$ cat src/rtl/memShare_config_pkg.sv
// Shared configuration for the message-pass buffer: address/table sizing,
// burst length and the read-address generator state encoding.
package memShare_config_pkg;

  localparam int MSGPASS_RD_ADDR_WIDTH = 8;
  localparam int MSGPASS_BASEADDR_NUM  = 4;
  localparam int MSGPASS_BURST_LEN     = 4;

  typedef logic [MSGPASS_RD_ADDR_WIDTH-1:0]         msgpass_addr_t;
  typedef logic [$clog2(MSGPASS_BASEADDR_NUM)-1:0]  msgpass_layer_idx_t;

  typedef enum logic {
    IDLE,
    ISSUE
  } msgpass_agen_state_e;

endpackage

$ cat src/rtl/msgpass_base_table.sv
// Per-layer base-address register file: one write port, asynchronous read by index.
// Writes land on the clock edge; contents clear on reset.
module msgpass_base_table #(
  parameter int ADDR_WIDTH = 8,
  parameter int BASE_NUM   = 4,
  localparam int IDX_W     = $clog2(BASE_NUM)
) (
  input  logic                  sys_clk,
  input  logic                  rst,
  input  logic                  we_i,
  input  logic [IDX_W-1:0]      wr_idx_i,
  input  logic [ADDR_WIDTH-1:0] wr_base_i,
  input  logic [IDX_W-1:0]      rd_idx_i,
  output logic [ADDR_WIDTH-1:0] rd_base_o
);

  logic [ADDR_WIDTH-1:0] table_q [BASE_NUM];
  logic [ADDR_WIDTH-1:0] table_d [BASE_NUM];

  always_comb begin
    table_d = table_q;
    if (we_i && (int'(wr_idx_i) < BASE_NUM)) begin
      table_d[wr_idx_i] = wr_base_i;
    end
  end

  always_ff @(posedge sys_clk or posedge rst) begin
    if (rst) begin
      for (int i = 0; i < BASE_NUM; i++) begin
        table_q[i] <= '0;
      end
    end else begin
      table_q <= table_d;
    end
  end

  // Out-of-range indices (non power-of-two BASE_NUM) read as zero.
  assign rd_base_o = (int'(rd_idx_i) < BASE_NUM) ? table_q[rd_idx_i] : '0;

endmodule

$ cat src/rtl/msgpass_rd_addr_gen.sv
// Burst read-address generator: start -> first beat after 1 cycle, registered outputs held under rd_ready_i=0.
// Optional sticky overflow flag ovf_err_o when MSGPASS_ADDR_BOUND_CHK_EN is defined.
module msgpass_rd_addr_gen
  import memShare_config_pkg::*;
#(
  parameter int ADDR_WIDTH = MSGPASS_RD_ADDR_WIDTH,
  parameter int BASE_NUM   = MSGPASS_BASEADDR_NUM,
  parameter int BURST_LEN  = MSGPASS_BURST_LEN,
  parameter int STRIDE     = 1,
  localparam int IDX_W     = $clog2(BASE_NUM)
) (
  input  logic                  sys_clk,
  input  logic                  rst,
  input  logic                  cfg_we_i,
  input  logic [IDX_W-1:0]      cfg_idx_i,
  input  logic [ADDR_WIDTH-1:0] cfg_base_i,
  input  logic                  start_i,
  input  logic [IDX_W-1:0]      layer_sel_i,
  input  logic                  auto_layer_i,
  output logic [ADDR_WIDTH-1:0] rd_addr_o,
  output logic                  rd_valid_o,
  input  logic                  rd_ready_i,
  output logic                  last_o,
  output logic                  busy_o,
`ifdef MSGPASS_ADDR_BOUND_CHK_EN
  output logic                  ovf_err_o,
`endif
  output logic                  iter_done_o
);

  localparam int BEAT_W = (BURST_LEN > 1) ? $clog2(BURST_LEN) : 1;
`ifdef MSGPASS_ADDR_BOUND_CHK_EN
  localparam int SUM_W  = ADDR_WIDTH + 32;
`else
  localparam int SUM_W  = ADDR_WIDTH;
`endif
  localparam logic [BEAT_W-1:0] LAST_BEAT  = BEAT_W'(BURST_LEN - 1);
  localparam logic [IDX_W-1:0]  LAST_LAYER = IDX_W'(BASE_NUM - 1);

  msgpass_agen_state_e    state_q, state_d;
  logic [ADDR_WIDTH-1:0]  base_q, base_d;
  logic [BEAT_W-1:0]      beat_q, beat_d;
  logic [IDX_W-1:0]       layer_cnt_q, layer_cnt_d;
  logic                   auto_q, auto_d;
  logic [ADDR_WIDTH-1:0]  rd_addr_q, rd_addr_d;
  logic                   rd_valid_q, rd_valid_d;
  logic                   last_q, last_d;
  logic                   busy_q, busy_d;
  logic                   iter_done_q, iter_done_d;
`ifdef MSGPASS_ADDR_BOUND_CHK_EN
  logic                   ovf_q, ovf_d;
`endif

  logic [IDX_W-1:0]       table_idx;
  logic [ADDR_WIDTH-1:0]  table_base;
  logic [SUM_W-1:0]       sum;

  assign table_idx = auto_layer_i ? layer_cnt_q : layer_sel_i;

  msgpass_base_table #(
    .ADDR_WIDTH (ADDR_WIDTH),
    .BASE_NUM   (BASE_NUM)
  ) u_base_table (
    .sys_clk   (sys_clk),
    .rst       (rst),
    .we_i      (cfg_we_i),
    .wr_idx_i  (cfg_idx_i),
    .wr_base_i (cfg_base_i),
    .rd_idx_i  (table_idx),
    .rd_base_o (table_base)
  );

  always_comb begin
    state_d     = state_q;
    base_d      = base_q;
    beat_d      = beat_q;
    layer_cnt_d = layer_cnt_q;
    auto_d      = auto_q;
    rd_addr_d   = rd_addr_q;
    rd_valid_d  = rd_valid_q;
    last_d      = last_q;
    busy_d      = busy_q;
    iter_done_d = 1'b0;
    sum         = '0;
`ifdef MSGPASS_ADDR_BOUND_CHK_EN
    ovf_d       = ovf_q;
`endif
    case (state_q)
      IDLE: begin
        // Base is latched here, so a same-cycle table write only affects later bursts.
        if (start_i) begin
          state_d    = ISSUE;
          base_d     = table_base;
          auto_d     = auto_layer_i;
          beat_d     = '0;
          rd_addr_d  = table_base;
          rd_valid_d = 1'b1;
          busy_d     = 1'b1;
          last_d     = (LAST_BEAT == '0);
        end
      end
      ISSUE: begin
        if (rd_valid_q && rd_ready_i) begin
          if (last_q) begin
            state_d    = IDLE;
            rd_valid_d = 1'b0;
            last_d     = 1'b0;
            busy_d     = 1'b0;
            if (auto_q) begin
              if (layer_cnt_q == LAST_LAYER) begin
                layer_cnt_d = '0;
                iter_done_d = 1'b1;
              end else begin
                layer_cnt_d = layer_cnt_q + 1'b1;
              end
            end
          end else begin
            beat_d    = beat_q + 1'b1;
            sum       = SUM_W'(base_q) + SUM_W'(beat_d) * SUM_W'(STRIDE);
            rd_addr_d = sum[ADDR_WIDTH-1:0];
            last_d    = (beat_d == LAST_BEAT);
`ifdef MSGPASS_ADDR_BOUND_CHK_EN
            ovf_d     = ovf_q | (|sum[SUM_W-1:ADDR_WIDTH]);
`endif
          end
        end
      end
      default: state_d = IDLE;
    endcase
  end

  always_ff @(posedge sys_clk or posedge rst) begin
    if (rst) begin
      state_q     <= IDLE;
      base_q      <= '0;
      beat_q      <= '0;
      layer_cnt_q <= '0;
      auto_q      <= 1'b0;
      rd_addr_q   <= '0;
      rd_valid_q  <= 1'b0;
      last_q      <= 1'b0;
      busy_q      <= 1'b0;
      iter_done_q <= 1'b0;
`ifdef MSGPASS_ADDR_BOUND_CHK_EN
      ovf_q       <= 1'b0;
`endif
    end else begin
      state_q     <= state_d;
      base_q      <= base_d;
      beat_q      <= beat_d;
      layer_cnt_q <= layer_cnt_d;
      auto_q      <= auto_d;
      rd_addr_q   <= rd_addr_d;
      rd_valid_q  <= rd_valid_d;
      last_q      <= last_d;
      busy_q      <= busy_d;
      iter_done_q <= iter_done_d;
`ifdef MSGPASS_ADDR_BOUND_CHK_EN
      ovf_q       <= ovf_d;
`endif
    end
  end

  assign rd_addr_o   = rd_addr_q;
  assign rd_valid_o  = rd_valid_q;
  assign last_o      = last_q;
  assign busy_o      = busy_q;
  assign iter_done_o = iter_done_q;
`ifdef MSGPASS_ADDR_BOUND_CHK_EN
  assign ovf_err_o   = ovf_q;
`endif

endmodule

$ cat config.mk
export PLATFORM = ihp-sg13g2
export DESIGN_NAME = msgpass_rd_addr_gen
export DESIGN_NICKNAME = d
export VERILOG_FILES = /design/src/rtl/memShare_config_pkg.sv /design/src/rtl/msgpass_base_table.sv /design/src/rtl/msgpass_rd_addr_gen.sv
export SDC_FILE = /design/constraint.sdc
export NUM_CORES = 1
export LEC_CHECK = 0
export ABC_AREA = 1
export BUFFER_PORTS_ARGS = -buffer_cell sg13g2_buf_4
export CAP_MARGIN = 20
export CORE_UTILIZATION = 62
export DETAILED_ROUTE_END_ITERATION = 12
export GPL_ROUTABILITY_DRIVEN = 0
export HOLD_SLACK_MARGIN = 0.05
export MAX_ROUTING_LAYER = Metal4
export PLACE_DENSITY_LB_ADDON = 0.08
export SLEW_MARGIN = 20
export SYNTH_ARGS = -nofsm -noshare
export SYNTH_HDL_FRONTEND = slang
export SYNTH_SLANG_ARGS = --single-unit
$ cat constraint.sdc
create_clock -name sys_clk -period 4.8 [get_ports sys_clk]
set_clock_uncertainty 0.2 [all_clocks]
set_input_delay 1.2 -clock sys_clk [delete_from_list [all_inputs] [get_ports sys_clk]]
set_output_delay 1.2 -clock sys_clk [all_outputs]
set_load 0.005 [all_outputs]
==> results of run 1 <==
[power by group]
| group | switching [mW] | internal, mW |
|---|---|---|
| Sequential | 0.0554 | 0.828 |
| Combinational | 0.199 | 0.159 |
| Clock | 0.134 | 0.255 |
[per-layer routing]
metal,up-vias,part of all wire,global-route usage
Metal5,-,0,-
Metal4,0,0.033,0
Metal3,43,0.44,0.117
Metal2,961,0.52,0.187
Metal1,1207,-,-
[state kept, by name (all words and copies together) (netlist names), 2 cells and up]
register and flops:
layer_cnt_q 2, beat_q 2, rd_addr_o 8, u_base_table.table_q 32
base_q 8
[logic make-up after synthesis]
group           synth area share
compound gates             0.186
simple gates               0.150
buf+inv                   0.0821
flops                      0.567
xor+xnor                  0.0118
mux                      0.00368
[cell usage in the layout, fill, tap and decap left out, types with 4 or more instances in the layout]
cell type / netlist / final
xnor2_1: 4 / 4
inv_1: 46 / 53
dfrbpq_1: 57 / 57
buf_1: 11 / 26
a21oi_1: 29 / 29
a22oi_1: 4 / 4
buf_4: 3 / 30
buf_8: 0 / 16
nor2_1: 12 / 12
nand3_1: 12 / 12
nand2_1: 59 / 59
o21ai_1: 61 / 61
[cell type report]
| class | count | area [sq um] | area share |
|---|---|---|---|
| Multi-Input combinational cell | 197 | 1730 | 0.296 |
| Inverter | 49 | 272 | 0.0467 |
| Clock buffer | 17 | 392 | 0.0672 |
| Clock inverter | 7 | 38.1 | 0.00653 |
| Sequential cell | 57 | 2790 | 0.479 |
| Timing Repair Buffer | 55 | 610 | 0.105 |
[worst paths after layout]
| check | startpoint | endpoint | depth (start not counted) |
|---|---|---|---|
| min | rd_addr_o[2] | rd_addr_o[2] | 2 |
| max reg2reg | state_q | rd_addr_o[6] | 8 |
| min in group asynchronous | rst | rd_addr_o[5] | 2 |
| max | layer_sel_i[0] | rd_addr_o[5] | 11 |
| min reg2reg | rd_addr_o[2] | rd_addr_o[2] | 2 |
| max in group asynchronous | rst | u_base_table.table_q[5] | 6 |
[cells in the mapped netlist (4+ instances only)]
library cell	instances	area [sq um]
buf_1	11	79.8
a22oi_1	4	43.4
xnor2_1	4	58.1
nand2_1	59	428
inv_1	46	250
nand3_1	12	109
dfrbpq_1	57	2790
nor2_1	12	87.1
o21ai_1	61	553
a21oi_1	29	263
[through the flow]
stage | instances | power, mW
after floorplan | 318 | 1.12
after global placement | 358 | 1.23
after detailed placement | 358 | 1.25
after CTS | 382 | 1.64
after global routing | 382 | 1.73
final | 382 | 1.63
[critical path, stage by stage]
cell     delay [ns]
buf_4          0.06
inv_1          0.03
o21ai_1        0.19
buf_1          0.19
buf_1          0.19
a21oi_1        0.09
o21ai_1        0.05
nand2_1        0.09
a21oi_1        0.09
o21ai_1        0.08
o21ai_1        0.05
==> flow_summary_export.csv, run 1 <==
group,metric,value,unit
floorplanning,taps,0,
setup_path,end_kind,"register",
route,final_antenna_net_count,0,
run,maxCapViolCount,0,
grt,grt_pass1_wl,12.8,mm
cts,cts_post_setup_buffers_inserted,0,
sta,clock.fmax,432,MHz
power,power.leakage,155,nW
grt,grt_usage,0.103,
logic_synthesis,yosysSeqAreaShare,0.567,
sta,maxSlewViolCount,0,
logic_synthesis,ys_ff_latch,57,
grt,grt_antenna_before_repair,0,
layout,drive_gt1_frac,0.144,
logic_synthesis,ys.warnings.count,1,
floorplanning,std_cell_rows,23,
sta,finalSetupViolCount,0,
cts,cts-root-buf,"buf_4",
sta,min_period,2.31,ns
route,drtIter0Drc,107,
route,drc,0,
floorplanning,core-area,7720,sq um
worst_hold_path,min-delay-path-class,"register to register",
cts,cts_hold_buf,0,
layout,nets,395,
placed_design,hpwl,5.83,mm
logic_synthesis,syn_area_per_cell,15.5,sq um
logic_synthesis,synth_cell_type_count,23,
floorplanning,dieWidth,124,microns
setup_path,worst-endpoint-arrival,2.31,ns
sta,tns,0,ns
placed_design,place_ws,2.17,ns
cts,cts.sinks,57,
floorplanning,pin_count,30,
floorplanning,die_y,124,microns
route,vias,2211,
cts,path_clk_slew,0.03,ns
setup_path,path_class,"input pin to register",
sta,hold_violations,0,
cts,postCtsResizedCells,0,
layout,area_growth,18.4,%
grt,grt_pass1_vias,2255,
floorplanning,die_area,15400,sq um
sta,relSlewSlack,0.901,
route,wl_metal4,254,microns
route,via_per_inst,5.79,
grt,grt_max_degree,17,
sta,finalWorstSetupSlack,2.49,ns
sta,hold_slack,0.0892,ns
outcome,status,"finished, violations left",
logic_synthesis,synthCells,318,
setup_path,rrSetupSlack,3.26,ns
grt,grt-ovfl-total,0,
sta,rsz0062_at_grt,"no",
setup_path,required,4.80,ns
route,wl_per_cell,19.9,microns
layout,diodes,0,
power,power_density,280,nW/um^2
logic_synthesis,yosys_most_used_dff,"dfrbpq_1",
cts,clk_latency,0.33,ns
cts,clock_path_buffers,2,
route,wl_metal2,3.96,mm
cts,tritoncts,"done",
cts,numCtsBuffers,17,
setup_path,start_kind,"input pin",
sta,worstMarginPinSlew,0.248,ns
cts,h-tree-depth,4,
placed_design,post_dp_cell_area,5400,sq um
route,totalWireLength,7.58,mm
layout,fillers,356,
power,ir_worst_vdd,2.81,mV
sta,fin_crit_sh,0.482,
route,wl_metal3,3.37,mm
setup_path,worstPathMaxFanout,8,
placed_design,port_buffers,29,
layout,fin_area,5830,sq um
route,firstDrtPassIters,4,
outcome,failed_checks,"max-fanout violations",
sta,drv_fanout,1,
floorplanning,initial_core_util,0.638,
logic_synthesis,synth_nets,336,
layout,fin_util,0.756,
logic_synthesis,synth.cell_area,4930,sq um
(Power assumes the default switching activity.)
==> run 2: changes to the inputs <==
--- a/config.mk
+++ b/config.mk
@@ -8,7 +8,7 @@
 export ABC_AREA = 1
 export BUFFER_PORTS_ARGS = -buffer_cell sg13g2_buf_4
 export CAP_MARGIN = 20
-export CORE_UTILIZATION = 62
+export CORE_UTILIZATION = 52
 export DETAILED_ROUTE_END_ITERATION = 12
 export GPL_ROUTABILITY_DRIVEN = 0
 export HOLD_SLACK_MARGIN = 0.05
==> constraint.sdc (replaced) <==
create_clock -name sys_clk -period 1.9 [get_ports sys_clk]
set_clock_uncertainty 0.2 [all_clocks]
set_input_delay 0.475 -clock sys_clk [delete_from_list [all_inputs] [get_ports sys_clk]]
set_output_delay 0.475 -clock sys_clk [all_outputs]
set_load 0.005 [all_outputs]
==> flow_summary_export.csv, run 2 (synthesis results as in run 1) <==
group,metric,value,unit
power,p_sw,0.999,mW
floorplanning,std_cell_rows,25,
route,wl_per_cell,20.5,microns
power,ir_worst_vdd,5.17,mV
route,final_antenna_net_count,0,
layout,diodes,0,
floorplanning,die_area,17500,sq um
placed_design,place_inst,364,
setup_path,r2r_end,"rd_addr_o[3]",
cts,cts_hold_buf,0,
setup_path,path_class,"input pin to register",
floorplanning,die_y,132,microns
power,power.leakage,237,nW
cts,cts.sinks,57,
sta,min_period,1.41,ns
route,firstDrtPassIters,4,
sta,worstMarginPinSlew,0.326,ns
floorplanning,core-area,9160,sq um
cts,cts-root-buf,"buf_4",
sta,tns,0,ns
cts,path_clk_slew,0.03,ns
placed_design,port_buffers,29,
grt,grt_max_degree,17,
route,via_per_inst,5.67,
layout,area_growth,19.6,%
grt,grt_usage,0.0958,
cts,tritoncts,"done",
floorplanning,initial_core_util,0.538,
layout,largest_reg_flops,32,
power,p_clk_frac,0.241,
grt,grt_pass1_wl,13.3,mm
cts,clk_latency,0.33,ns
power,pwr-share-seq,0.540,
outcome,failed_checks,"max-fanout violations",
layout,layout_common_cells,"o21ai_1 (61), nand2_1 (59), dfrbpq_1 (57), inv_1 (53), buf_4 (30)",
setup_path,rrSetupSlack,0.51,ns
setup_path,end_kind,"register",
layout,final_common_cell,"o21ai_1",
route,drc,0,
layout,drive_gt1_frac,0.165,
route,vias,2200,
floorplanning,dieWidth,132,microns
route,totalWireLength,7.94,mm
layout,regMostFlops,"u_base_table.table_q",
cts,numCtsBuffers,17,
sta,fin_crit_sh,0.744,
layout,fillers,485,
outcome,status,"finished, violations left",
grt,grt_antenna_before_repair,0,
worst_hold_path,hold_end,"u_base_table.table_q[23]",
power,power_density,704,nW/um^2
sta,maxSlewViolCount,0,
layout,layout.cells.non_filler,388,
worst_hold_path,min-delay-path-class,"register to register",
cts,clock_path_buffers,2,
run,maxCapViolCount,0,
sta,finalSetupViolCount,0,
sta,clock.fmax,708,MHz
sta,drv_fanout,1,
placed_design,hpwl,6.08,mm
worst_hold_path,min_path_cells,2,
floorplanning,taps,0,
setup_path,start_kind,"input pin",
setup_path,worst-endpoint-arrival,1.42,ns
layout,nets,401,
sta,rsz0062_at_grt,"no",
power,p_sw_frac,0.241,
floorplanning,pin_count,30,
sta,hold_violations,0,
cts,postCtsResizedCells,0,
setup_path,r2r-start,"layer_cnt_q[0]",
setup_path,reg2reg_depth,9,
grt,grt-ovfl-total,0,
power,p_int,3.15,mW
setup_path,worstPathMaxFanout,8,
setup_path,required,1.90,ns
route,drtIter0Drc,138,
worst_hold_path,min_from,"u_base_table.table_q[23]",
cts,cts_post_setup_buffers_inserted,0,
cts,h-tree-depth,4,
sta,relSlewSlack,0.870,
grt,grt_pass1_vias,2304,
power,comb_power_share,0.219,
[run 2: worst max path at each step]
| stage | cells after the start | to | slack, ns | startpoint |
|---|---|---|---|---|
| global route | 9 | rd_addr_o[7] | 0.39 | beat_q[0] |
| CTS | 10 | rd_addr_o[3] | 0.50 | layer_sel_i[0] |
| finish | 10 | rd_addr_o[3] | 0.49 | layer_sel_i[0] |
| floorplan | 1 | auto_q | 0.02 | rst |
| detailed placement | 10 | rd_addr_o[3] | 0.16 | layer_sel_i[0] |
| global placement | 10 | rd_addr_o[3] | 0.19 | layer_sel_i[0] |
[run 2: metrics by stage]
stage          utilization  area, sq um  hold slack (ns)  worst slack, ns  power [mW]
2_1_floorplan            -         4930           0.0679           0.0179        2.83
3_5_place_dp         0.596         5460           0.0819            0.159        3.17
3_3_place_gp         0.596         5460           0.0772            0.192        3.14
6_report             0.643         5890           0.0889            0.487        4.15
5_1_grt              0.643         5890            0.103            0.387        4.38
4_1_cts              0.643         5890           0.0931            0.497        4.18
[run 2: area by class of cell]
class / instances / area [sq um] / share of cell area
inverter: 49 / 272 / 0.0462
clock inverter: 7 / 38.1 / 0.00647
timing repair buffer: 61 / 670 / 0.114
multi-input combinational: 197 / 1730 / 0.293
sequential: 57 / 2790 / 0.474
clock buffer: 17 / 392 / 0.0665
[run 2: power groups by stage]
stage,Sequential (mW),Combinational [mW],Clock [mW]
floorplan,2.21,0.617,0
global placement,2.25,0.892,0
detailed placement,2.26,0.911,0
CTS,2.25,0.916,1.01
global route,2.27,1.04,1.07
finish,2.24,0.909,1.00
[run 2: critical path, cell delays in order]
cell and delay [ns]:
buf_4 0.06, inv_1 0.03, o21ai_1 0.12, buf_2 0.16
buf_2 0.14, buf_1 0.10, nand2_1 0.05, a22oi_1 0.12
a21oi_1 0.09, a22oi_1 0.07
[run 2: metal layers]
metal   track usage  up-vias  routed length (microns)
Metal1            -     1215                        -
Metal2        0.174      960                     4340
Metal3        0.109       25                     3510
Metal4            0        0                       84
Metal5            -        -                        0
==> run 3: changes to the inputs <==
--- a/config.mk
+++ b/config.mk
@@ -5,7 +5,7 @@
 export SDC_FILE = /design/constraint.sdc
 export NUM_CORES = 1
 export LEC_CHECK = 0
-export ABC_AREA = 1
+export ABC_AREA = 0
 export BUFFER_PORTS_ARGS = -buffer_cell sg13g2_buf_4
 export CAP_MARGIN = 20
 export CORE_UTILIZATION = 52
==> constraint.sdc (replaced) <==
create_clock -name sys_clk -period 1.3 [get_ports sys_clk]
set_clock_uncertainty 0.2 [all_clocks]
set_input_delay 0.325 -clock sys_clk [delete_from_list [all_inputs] [get_ports sys_clk]]
set_output_delay 0.325 -clock sys_clk [all_outputs]
set_load 0.005 [all_outputs]
==> flow_summary_export.csv, run 3 <==
group,metric,value,unit
route,drtIter0Drc,72,
grt,grt_pass1_vias,1930,
setup_path,start_kind,"register",
cts,h-tree-depth,4,
power,p_total,6.03,mW
logic_synthesis,yosysMostFrequentCell,"dfrbpq_1",
setup_path,slowest_delay,0.23,ns
layout,area_growth,27.1,%
worst_hold_path,min_path_cells,2,
route,drc,0,
sta,clock.fmax,833,MHz
run,maxCapViolCount,0,
sta,tns,0,ns
layout,fillers,408,
worst_hold_path,min_from,"layer_cnt_q[1]",
setup_path,path_depth,1,
layout,layout_common_cells,"dfrbpq_1 (57), mux2_1 (38), buf_4 (30), buf_8 (23), buf_1 (21)",
cts,cts-root-buf,"buf_4",
logic_synthesis,synth_nets,226,
sta,worstMarginPinSlew,0.555,ns
cts,clk_latency,0.33,ns
layout,final_common_cell,"dfrbpq_1",
route,wl_per_cell,25.9,microns
logic_synthesis,syn_area_per_cell,23.0,sq um
logic_synthesis,synth.cell_area,4790,sq um
grt,grt_max_degree,17,
floorplanning,std_cell_rows,25,
worst_hold_path,hold_end,"iter_done_o",
route,wl_metal2,4.19,mm
logic_synthesis,yosys_most_used_dff,"dfrbpq_1",
logic_synthesis,yosysSeqAreaShare,0.583,
setup_path,worst_path_dominant_cell_family,"flip-flops",
setup_path,crit_chain,"buf_4",
sta,hold_violations,0,
power,power_density,991,nW/um^2
setup_path,worst-endpoint-arrival,0.68,ns
sta,hold_slack,0.0987,ns
setup_path,path_class,"register to primary output",
layout,regMostFlops,"u_base_table.table_q",
layout,largest_reg_flops,32,
route,final_antenna_net_count,0,
grt,grt_pass1_wl,12.5,mm
logic_synthesis,synthCells,208,
floorplanning,initial_core_util,0.530,
sta,fin_crit_sh,0.924,
cts,numCtsBuffers,17,
setup_path,rrSetupSlack,0.1,ns
setup_path,cp_slowest_cell,"dfrbpq_1",
worst_hold_path,min-delay-path-class,"register to register",
sta,finalSetupViolCount,0,
setup_path,path_buf_inv,1,
cts,clock_path_buffers,2,
power,ir_worst_vdd,6.52,mV
cts,path_clk_slew,0.03,ns
floorplanning,pin_count,30,
layout,nets,310,
logic_synthesis,ys_ff_latch,57,
setup_path,reg2reg_depth,6,
cts,tritoncts,"done",
placed_design,hpwl,5.82,mm
layout,ff_latch_area,2790,sq um
setup_path,r2r_end,"rd_addr_o[3]",
grt,grt_antenna_before_repair,0,
setup_path,end_kind,"primary output",
cts,cts_post_setup_buffers_inserted,0,
power,power.leakage,238,nW
setup_path,required,0.77,ns
route,firstDrtPassIters,5,
logic_synthesis,synth_top_area_frac,0.583,
layout,diodes,0,
grt,grt-ovfl-total,0,
logic_synthesis,synth_area_leaders,"dfrbpq_1 (58%), mux2_1 (14%), mux4_1 (6.4%), o21ai_1 (2.7%), nand2_1 (1.8%)",
layout,drive_gt1_frac,0.215,
setup_path,r2r-start,"base_q[0]",
logic_synthesis,synthTopCellsByCount,"dfrbpq_1 (57), mux2_1 (38), o21ai_1 (14)",
floorplanning,dieWidth,131,microns
placed_design,place_ws,-0.137,ns
floorplanning,taps,0,
sta,drv_fanout,1,
outcome,failed_checks,"max-fanout violations",
outcome,status,"finished, violations left",
route,wl_metal4,113,microns
route,vias,1799,
grt,grt_usage,0.0936,
route,wl_metal3,3.40,mm
floorplanning,die_area,17200,sq um
placed_design,port_buffers,29,
logic_synthesis,synth_cell_type_count,28,
floorplanning,die_y,131,microns
sta,finalWorstSetupSlack,0.0990,ns
setup_path,worstPathMaxFanout,5,
sta,relSlewSlack,0.779,
floorplanning,core-area,9030,sq um
route,totalWireLength,7.70,mm
sta,rsz0062_at_grt,"no",
cts,cts.sinks,57,
logic_synthesis,synth_top_cell_by_area,"dfrbpq_1",
sta,min_period,1.20,ns
route,via_per_inst,6.06,
logic_synthesis,ys.warnings.count,1,
layout,multiInputGateArea,1820,sq um
sta,maxSlewViolCount,0,
[run 3: cell types whose count changed after synthesis, sizes merged, moves of 3 or more]
cell,previous run,this run
mux4,0,8
o21ai,61,14
inv,49,12
nor2,14,9
a21oi,31,8
buf,15,9
nand2,60,12
nand3,12,9
mux2,1,38
[run 3: power by group]
group | internal, mW | total [mW] | switching [mW]
Combinational | 0.772 | 1.33 | 0.561
Sequential | 3.04 | 3.26 | 0.217
Clock | 0.940 | 1.44 | 0.499
[run 3: what timing repair did]
item,in CTS,in global routing
endpoints found under the setup margin,0,2
hold buffers,9,2
hold endpoints to repair,34,2
resized for setup,0,1
[run 3: logic make-up after synthesis]
logic type	Yosys count	synth area share
flops	57	0.583
compound gates	29	0.0598
buf+inv	21	0.0375
xor+xnor	8	0.0243
simple gates	47	0.0875
mux	46	0.208
[run 3: through the flow]
| step | utilization | cells | cell area, sq um |
|---|---|---|---|
| after global routing | 0.674 | 297 | 6090 |
| after CTS | 0.670 | 295 | 6050 |
| after floorplan | - | 208 | 4790 |
| after global placement | 0.606 | 262 | 5470 |
| final | 0.674 | 297 | 6090 |
| after detailed placement | 0.606 | 262 | 5470 |
[run 3: how the worst max path moves through the flow]
stage                       from                        to
floorplan           auto_layer_i                 base_q[7]
global placement    cfg_idx_i[1]  u_base_table.table_q[19]
detailed placement  cfg_idx_i[1]  u_base_table.table_q[21]
CTS                       busy_o                    busy_o
global route           base_q[2]              rd_addr_o[7]
finish                    busy_o                    busy_o
[run 3: cell type report]
cell class                      instances  share of cell area
Sequential cell                        57               0.459
Multi-Input combinational cell        130               0.300
Timing Repair Buffer                   74               0.160
Clock buffer                           17              0.0644
Inverter                               12              0.0110
Clock inverter                          7             0.00626
[run 3: per-layer routing]
| metal | GRT usage | vias to the layer above | share of wire |
|---|---|---|---|
| Metal5 | - | - | 0 |
| Metal1 | - | 971 | - |
| Metal2 | 0.175 | 814 | 0.54 |
| Metal3 | 0.102 | 14 | 0.44 |
| Metal4 | 0 | 0 | 0.015 |
